<file path="config.mk">
export PLATFORM = ihp-sg13g2
export DESIGN_NAME = steer_sched
export DESIGN_NICKNAME = d
export VERILOG_FILES = /design/src/rtl/steer_sched.sv
export SDC_FILE = /design/constraint.sdc
export NUM_CORES = 1
export LEC_CHECK = 0
export BUFFER_PORTS_ARGS = -buffer_cell sg13g2_buf_2
export CAP_MARGIN = 20
export CORE_MARGIN = 22
export CORE_UTILIZATION = 56
export DETAILED_ROUTE_END_ITERATION = 10
export PLACE_DENSITY = 0.81
export SLEW_MARGIN = 5
export SYNTH_ARGS = -nofsm -noshare
export SYNTH_HDL_FRONTEND = slang
export SYNTH_SLANG_ARGS = --single-unit
</file>
<file path="constraint.sdc">
create_clock -name clkus -period 1.75 [get_ports clkus]
set_input_delay 0.35 -clock clkus [delete_from_list [all_inputs] [get_ports clkus]]
set_output_delay 0.35 -clock clkus [all_outputs]
set_load 0.01 [all_outputs]
</file>
<file path="src/rtl/steer_sched.sv">
// Steering scheduler: slews the servo direction code one ladder step per step
// edge toward a target chosen by a TRACK / MANUAL / LOST state machine.
module steer_sched #(
    parameter int PERIOD_US   = 5000,
    parameter int LOST_FRAMES = 40,
    parameter int STEP_FRAMES = 1
) (
    input  logic       clkus,
    input  logic       rst,
    input  logic [2:0] trk_dir,
    input  logic       trk_valid,
    input  logic       man_req,
    input  logic [2:0] man_dir,
    output logic [2:0] direction,
    output logic       man_gnt,
    output logic       frame,
    output logic       at_target,
    output logic       lost,
    output logic [1:0] state_dbg
);

    localparam int FW = (PERIOD_US > 1) ? $clog2(PERIOD_US) : 1;
    localparam int SW = (STEP_FRAMES > 1) ? $clog2(STEP_FRAMES) : 1;
    localparam int LW = $clog2(LOST_FRAMES + 1);

    typedef enum logic [1:0] {
        S_TRACK  = 2'd0,
        S_MANUAL = 2'd1,
        S_LOST   = 2'd2
    } state_t;

    state_t        state_q, state_d;
    logic [FW-1:0] frame_cnt_q, frame_cnt_d;
    logic [SW-1:0] step_cnt_q, step_cnt_d;
    logic [LW-1:0] lost_cnt_q, lost_cnt_d;
    logic [2:0]    latch_q, latch_d;
    logic [2:0]    dir_q, dir_d;
    logic          armed_q, armed_d;

    logic       step_edge, grant, rel;
    logic [2:0] man_dec, cur_tgt, step_tgt, idx_cur, idx_tgt;

    function automatic logic [2:0] decode(input logic [2:0] c);
        case (c)
            3'b000, 3'b001, 3'b011, 3'b101, 3'b111: decode = c;
            default:                                decode = 3'b000;
        endcase
    endfunction

    function automatic logic [2:0] to_idx(input logic [2:0] c);
        case (c)
            3'b011:  to_idx = 3'd0;
            3'b001:  to_idx = 3'd1;
            3'b101:  to_idx = 3'd3;
            3'b111:  to_idx = 3'd4;
            default: to_idx = 3'd2;
        endcase
    endfunction

    function automatic logic [2:0] to_code(input logic [2:0] i);
        case (i)
            3'd0:    to_code = 3'b011;
            3'd1:    to_code = 3'b001;
            3'd3:    to_code = 3'b101;
            3'd4:    to_code = 3'b111;
            default: to_code = 3'b000;
        endcase
    endfunction

    always_ff @(posedge clkus or posedge rst) begin
        if (rst) begin
            state_q     <= S_TRACK;
            frame_cnt_q <= '0;
            step_cnt_q  <= '0;
            lost_cnt_q  <= '0;
            latch_q     <= 3'b000;
            dir_q       <= 3'b000;
            armed_q     <= 1'b0;
        end else begin
            state_q     <= state_d;
            frame_cnt_q <= frame_cnt_d;
            step_cnt_q  <= step_cnt_d;
            lost_cnt_q  <= lost_cnt_d;
            latch_q     <= latch_d;
            dir_q       <= dir_d;
            armed_q     <= armed_d;
        end
    end

    // man_req/man_gnt handshake: the grant is taken only on a frame pulse while
    // man_req is high, holds while man_req stays high, and drops on the first
    // edge that sees man_req low. A request seen at reset must go low once first.
    always_comb begin
        frame       = (frame_cnt_q == FW'(PERIOD_US - 1));
        frame_cnt_d = frame ? '0 : frame_cnt_q + FW'(1);
        step_edge   = frame && (step_cnt_q == SW'(STEP_FRAMES - 1));
        step_cnt_d  = step_cnt_q;
        if (frame) step_cnt_d = step_edge ? '0 : step_cnt_q + SW'(1);

        latch_d = trk_valid ? decode(trk_dir) : latch_q;
        armed_d = armed_q | ~man_req;
        man_dec = decode(man_dir);

        grant = (state_q != S_MANUAL) && frame && man_req && armed_q;
        rel   = (state_q == S_MANUAL) && !man_req;

        lost_cnt_d = lost_cnt_q;
        if (trk_valid) lost_cnt_d = '0;
        else if (frame && lost_cnt_q != LW'(LOST_FRAMES)) lost_cnt_d = lost_cnt_q + LW'(1);
        if (rel) lost_cnt_d = '0;

        state_d = state_q;
        case (state_q)
            S_TRACK: begin
                if (grant) state_d = S_MANUAL;
                else if (lost_cnt_d == LW'(LOST_FRAMES)) state_d = S_LOST;
            end
            S_MANUAL: if (rel) state_d = S_TRACK;
            S_LOST: begin
                if (grant) state_d = S_MANUAL;
                else if (trk_valid) state_d = S_TRACK;
            end
            default: state_d = S_TRACK;
        endcase

        case (state_q)
            S_MANUAL: cur_tgt = man_dec;
            S_LOST:   cur_tgt = 3'b000;
            default:  cur_tgt = latch_q;
        endcase

        // A grant edge steps toward the manoeuvre target; a release edge still uses it.
        step_tgt = (state_q == S_MANUAL || grant) ? man_dec : cur_tgt;
        idx_cur  = to_idx(dir_q);
        idx_tgt  = to_idx(step_tgt);
        dir_d    = dir_q;
        if (step_edge) begin
            if (idx_cur < idx_tgt) dir_d = to_code(idx_cur + 3'd1);
            else if (idx_cur > idx_tgt) dir_d = to_code(idx_cur - 3'd1);
        end
    end

    assign direction = dir_q;
    assign man_gnt   = (state_q == S_MANUAL);
    assign lost      = (state_q == S_LOST);
    assign at_target = (dir_q == cur_tgt);
    assign state_dbg = state_q;

endmodule

</file>
==> impl_metrics.yaml, run 1 <==
status:
  status: "finished, final reports clean"
cells_and_area:
  drive_above_1_share: 0.1352
  syn_to_final_growth_pct: 11.67
  regArea_um2: 1421
  diodes: 0
  postLayoutCellArea_um2: 3542
  final.fill_count: 282
  utilization: 0.6586
  layout.nets: 253
  multi_input_area_um2: 1618
  layoutNonFillerInstCount: 244
drt:
  wl_metal3_um: 2253
  routed_wl_um: 5025
  wl_metal2_um: 2672
  drc: 0
  drtIter0Drc: 104
  vias: 1494
  dr.pass1.iters: 4
  drtAntennaViolNets: 0
  routed_via_density: 6.123
  wire_per_inst_um: 20.59
  metal4_length_um: 99
sta:
  tightest_slew_ns: 0.2732
  min_period_ns: 1.597
  setup_viol: 0
  finClkSkew_ns: 0.005502
  maxSlewViolCount: 0
  setup-tns-final_ns: 0
  drv_fanout: 0
  finalHoldViolCount: 0
  hold-worst-slack_ns: 0.2933
  rsz0062_at_grt: "true"
  slew_headroom: 0.8911
  setup_slack_ns: 0.1533
  finalCritPeriodShare: 0.9124
  fmax_mhz: 626.3
die:
  start_util: 0.5897
  fp.dieW_um: 119.3
  n_tap_cell: 0
  rows: 19
  num_io_pins: 19
  die_y_um: 119.3
  die_area_um2: 14220
  design.core.area_um2: 5378
global_route:
  first_global_vias: 1469
  antenna_found_initial: 0
  grt_max_degree: 9
  overflow: 0
  track_usage: 0.05371
  grt_pass1_wl_um: 8409
synth:
  yosys_warnings: 1
  yosysUniqueCellTypes: 27
  synthTopCellsByArea: "dfrbpq_1, xnor2_1, nand2_1"
  ys.flop_type: "dfrbpq_1"
  ys_seq_elements: 29
  synthesis.nets: 216
  synth_area_per_cell_um2: 15.40
  synth_cells: 206
  synth.cell_area_um2: 3172
  synth_top_area_cell: "dfrbpq_1"
  yosysSeqAreaShare: 0.4480
  synth_top_area_share: 0.4480
power_and_ir_drop:
  peakVddDrop_v: 0.003012
  pwr-share-comb: 0.075
  p_sw_mw: 0.2236
  internal-power_mw: 1.128
  seqPwrFrac: 0.666
  clkPwrFrac: 0.259
  sw_frac_of_total: 0.1654
  cellLeakagePower_nw: 130.1
  power.density_nw_per_um2: 381.7
  p_total_mw: 1.352
placement:
  placed_area_um2: 3393
  dp.cells: 232
  io_buffer_count: 18
  dp_slack_ns: 0.02029
  dpl.hpwl_um: 3877
  gp_congestion: 0.4895
worst_setup_path:
  worstSetupPathType: "reg -> reg"
  worstPathArrival_ns: 1.69
  crit_path_end_kind: "flip-flop"
  rr_worst_depth: 8
  cp.required_ns: 1.84
  rrSetupSlack_ns: 0.15
  start_kind: "flip-flop"
  critPathMaxFanout: 6
  reg2reg_from: "frame_cnt_q[0]"
  reg2reg_to: "direction[0]"
clock_network:
  postCtsSetupRepairBufs: 0
  insertion_delay_ns: 0.22
  numCtsBuffers: 9
  cts.sinks: 29
  htreeDepth: 3
  cts_hold_buf: 0
  cts-root-buf: "buf_4"
  clock_path_buffers: 2
  clk_pin_slew_worst_paths_ns: 0.04
  cts_tree: "done"
  cts_resized: 0
worst_hold_path:
  holdPathEnd: "step_cnt_q"
  min-delay-start: "step_cnt_q"
  hold_path.class: "reg -> reg"
  hold_depth: 1
flow_run:
  maxCapViolCount: 0
-- worst max-delay path, cell delays in order (launching register included) --
cell and delay, ns:
dfrbpq_1 0.23, nand3_1 0.15, nor4_2 0.25, a21oi_2 0.18, mux2_1 0.16, a221oi_1 0.23
buf_1 0.13, a21oi_1 0.06, a21oi_1 0.08
-- cell usage in the layout, fill, tap and decap left out, types with 6 or more instances in the layout --
| master | n |
|---|---|
| a21oi_1 | 14 |
| a22oi_1 | 6 |
| and2_1 | 7 |
| buf_1 | 14 |
| buf_2 | 19 |
| buf_4 | 9 |
| dfrbpq_1 | 29 |
| inv_1 | 18 |
| nand2_1 | 22 |
| nand2b_1 | 7 |
| nand3_1 | 10 |
| nand4_1 | 7 |
| nor2_1 | 19 |
| nor2b_1 | 6 |
| o21ai_1 | 10 |
| xnor2_1 | 14 |
| xor2_1 | 8 |
-- routing by layer --
layer / up-vias / part of all wire / track usage
Metal5: - / 0 / 0
Metal4: 0 / 0.020 / 0
Metal3: 28 / 0.45 / 0.08198
Metal2: 658 / 0.53 / 0.1403
Metal1: 808 / - / -
-- worst max-delay path by stage --
stage | startpoint | endpoint | slack, ns | cells past startpoint
5_1_grt | frame_cnt_q[0] | direction[0] | -0.01 | 8
3_5_place_dp | man_req | direction[0] | 0.02 | 9
3_3_place_gp | man_req | direction[0] | 0.07 | 9
4_1_cts | state_dbg[0] | at_target | 0.12 | 7
6_report | frame_cnt_q[0] | direction[0] | 0.15 | 8
2_1_floorplan | man_req | direction[1] | 0.22 | 7
-- kinds of logic after synthesis --
kind of cell / synth area share
and+or+nand+nor: 0.2563
buffers and inverters: 0.04177
xor gates and xnor gates: 0.1007
DFF: 0.4480
muxes: 0.02975
AOI/OAI and AO/OA: 0.1235
-- power groups by stage --
stage,clock [mW],sequential (mW),combinational [mW]
floorplan,0,0.908,0.0649
global placement,0,0.910,0.101
detailed placement,0,0.910,0.101
CTS,0.360,0.901,0.102
global route,0.385,0.902,0.114
finish,0.350,0.901,0.102
-- Yosys cell counts (3+ instances only) --
| library cell | count |
|---|---|
| o21ai_1 | 10 |
| buf_1 | 7 |
| xor2_1 | 8 |
| a22oi_1 | 6 |
| nand2b_1 | 7 |
| nand2_1 | 22 |
| mux2_1 | 3 |
| nand3_1 | 10 |
| inv_1 | 15 |
| xnor2_1 | 14 |
| a21o_1 | 4 |
| a221oi_1 | 3 |
| nand4_1 | 7 |
| dfrbpq_1 | 29 |
| and2_1 | 7 |
| a21oi_1 | 14 |
| nor2_1 | 19 |
| nor2b_1 | 6 |
-- registers in the layout, indices dropped and copies added, names as in the netlist --
signal       cells
armed_q          1
direction        3
frame_cnt_q     13
latch_q          3
lost_cnt_q       6
state_dbg        2
step_cnt_q       1
-- final cells by class --
class / instances / area share
inverter: 15 / 0.02305
multi-input combinational: 155 / 0.4570
timing repair buffer: 33 / 0.07736
clock inverter: 3 / 0.004611
sequential: 29 / 0.4011
clock buffer: 9 / 0.03689
Note: power is estimated with default switching activity, not from simulation.
==> run 2: changes to the inputs <==
CELL_PAD_IN_SITES_DETAIL_PLACEMENT = 0   (was not set)
CELL_PAD_IN_SITES_GLOBAL_PLACEMENT = 1   (was not set)
CORE_ASPECT_RATIO = 1.75   (was not set)
CORE_UTILIZATION = 47   (was 56)
PLACE_DENSITY = 0.85   (was 0.81)
REMOVE_ABC_BUFFERS = 1   (was not set)
SKIP_LAST_GASP = 1   (was not set)
==> impl_metrics.yaml, run 2 (synthesis results as in run 1) <==
cells_and_area:
  largest_reg_flops: 13
  syn_to_final_growth_pct: 12.64
  multi_input_area_um2: 1618
  layout_common_cells: "dfrbpq_1, nand2_1, buf_2"
  postLayoutCellArea_um2: 3573
  layout.nets: 256
  final.fill_count: 398
  largest-register: "frame_cnt_q"
  reg_top3: "frame_cnt_q x13, lost_cnt_q x6"
  drive_above_1_share: 0.1417
  regArea_um2: 1421
  final_common_cell: "dfrbpq_1"
  diodes: 0
drt:
  drtAntennaViolNets: 0
  wire_per_inst_um: 22.46
  routed_via_density: 6.085
  dr.pass1.iters: 4
  drc: 0
  metal4_length_um: 80
  wl_metal3_um: 1922
  routed_wl_um: 5548
  drtIter0Drc: 116
  top_layer_used: "Metal4"
  wl_metal2_um: 3545
  vias: 1503
sta:
  drv_fanout: 0
  finalHoldViolCount: 0
  min_period_ns: 1.625
  fmax_mhz: 615.3
  maxSlewViolCount: 0
  finClkSkew_ns: 0.003410
  setup_viol: 0
  tightest_slew_ns: 0.2734
  hold-worst-slack_ns: 0.2852
  slew_headroom: 0.8910
  setup-tns-final_ns: 0
  finalCritPeriodShare: 0.9288
worst_setup_path:
  worstSetupPathType: "reg -> reg"
  worstPathArrival_ns: 1.73
  path_cells: "nand3_1 -> nor4_2 -> buf_1 -> a21oi_2 -> mux2_1 -> a221oi_1 -> a221oi_1 -> a21o_1"
  critPathMaxFanout: 5
  crit_path_end_kind: "flip-flop"
  slowest_stage: "a221oi_1"
  max_stage_delay_ns: 0.26
  critPathBufInv: 1
  cp.required_ns: 1.85
  rrSetupSlack_ns: 0.12
  crit_family: "compound AO/OA/AOI/OAI gates"
  crit_top_cell: "a221oi_1"
  start_kind: "flip-flop"
die:
  fp.dieW_um: 106.1
  die_area_um2: 16200
  design.core.area_um2: 6554
  rows: 28
  die_y_um: 152.7
  n_tap_cell: 0
  num_io_pins: 19
  start_util: 0.4839
clock_network:
  numCtsBuffers: 9
  cts_hold_buf: 0
  cts.sinks: 29
  insertion_delay_ns: 0.21
  cts_tree: "done"
  cts-root-buf: "buf_4"
  clock_path_buffers: 2
  htreeDepth: 3
  clk_pin_slew_worst_paths_ns: 0.04
worst_hold_path:
  hold_path.class: "reg -> reg"
power_and_ir_drop:
  cellLeakagePower_nw: 196.8
  power.density_nw_per_um2: 378.2
  p_total_mw: 1.351
  peakVddDrop_v: 0.002358
placement:
  dpl.hpwl_um: 4406
  placed_area_um2: 3404
  gp_congestion: 0.4656
  io_buffer_count: 18
global_route:
  overflow: 0
  track_usage: 0.05152
  grt_max_degree: 9
  antenna_found_initial: 0
  grt_pass1_wl_um: 9000
  first_global_vias: 1491
flow_run:
  maxCapViolCount: 0
status:
  status: "finished, final reports clean"
## run 2: changes by cell type in the layout (fill, tap and decap cells not counted), sizes merged
cell,before,now
buf,42,45
## run 2: worst paths after layout
kind                                start        endpoint  depth (start not counted)
max                        frame_cnt_q[0]    direction[1]                          8
min                            step_cnt_q      step_cnt_q                          1
max reg2reg                frame_cnt_q[0]    direction[1]                          8
min reg2reg                    step_cnt_q      step_cnt_q                          1
max in group asynchronous             rst  frame_cnt_q[3]                          3
min in group asynchronous             rst  frame_cnt_q[9]                          3
## run 2: metal layers
layer / track usage / vias up
Metal5: 0 / -
Metal1: - / 810
Metal3: 0.06445 / 19
Metal4: 0 / 0
Metal2: 0.1517 / 674
## run 2: what timing repair did
item / in CTS / in global routing
gates cloned: 0 / 0
resized for setup: 0 / 2
hold endpoints to repair: 0 / 0
pin swaps: 1 / 2
setup endpoints to repair: 1 / 2
setup buffers: 1 / 1
## run 2: worst reg2reg max path, stage by stage, from the launching register on
cell and delay (ns):
dfrbpq_1 0.23, nand3_1 0.17, nor4_2 0.17, buf_1 0.13, a21oi_2 0.11, mux2_1 0.16, a221oi_1 0.26, a221oi_1 0.16
a21o_1 0.13
## run 2: layout make-up
cell class | count | area share
Inverter | 15 | 0.02285
Timing Repair Buffer | 36 | 0.08532
Clock buffer | 9 | 0.03657
Clock inverter | 3 | 0.004571
Multi-Input combinational cell | 155 | 0.4530
Sequential cell | 29 | 0.3977
## run 2: power breakdown
group,internal (mW),total (mW),switching [mW]
registers,0.893,0.902,0.00813
clock network,0.192,0.346,0.154
logic,0.0422,0.103,0.0610
## run 2: through the flow
stage / setup slack [ns] / cells / utilization
global placement: 0.03030 / 233 / 0.5194
floorplan: 0.2172 / 199 / -
global route: -0.007770 / 247 / 0.5451
detailed placement: 0.01260 / 233 / 0.5194
CTS: 0.06806 / 246 / 0.5429
finish: 0.1246 / 247 / 0.5451
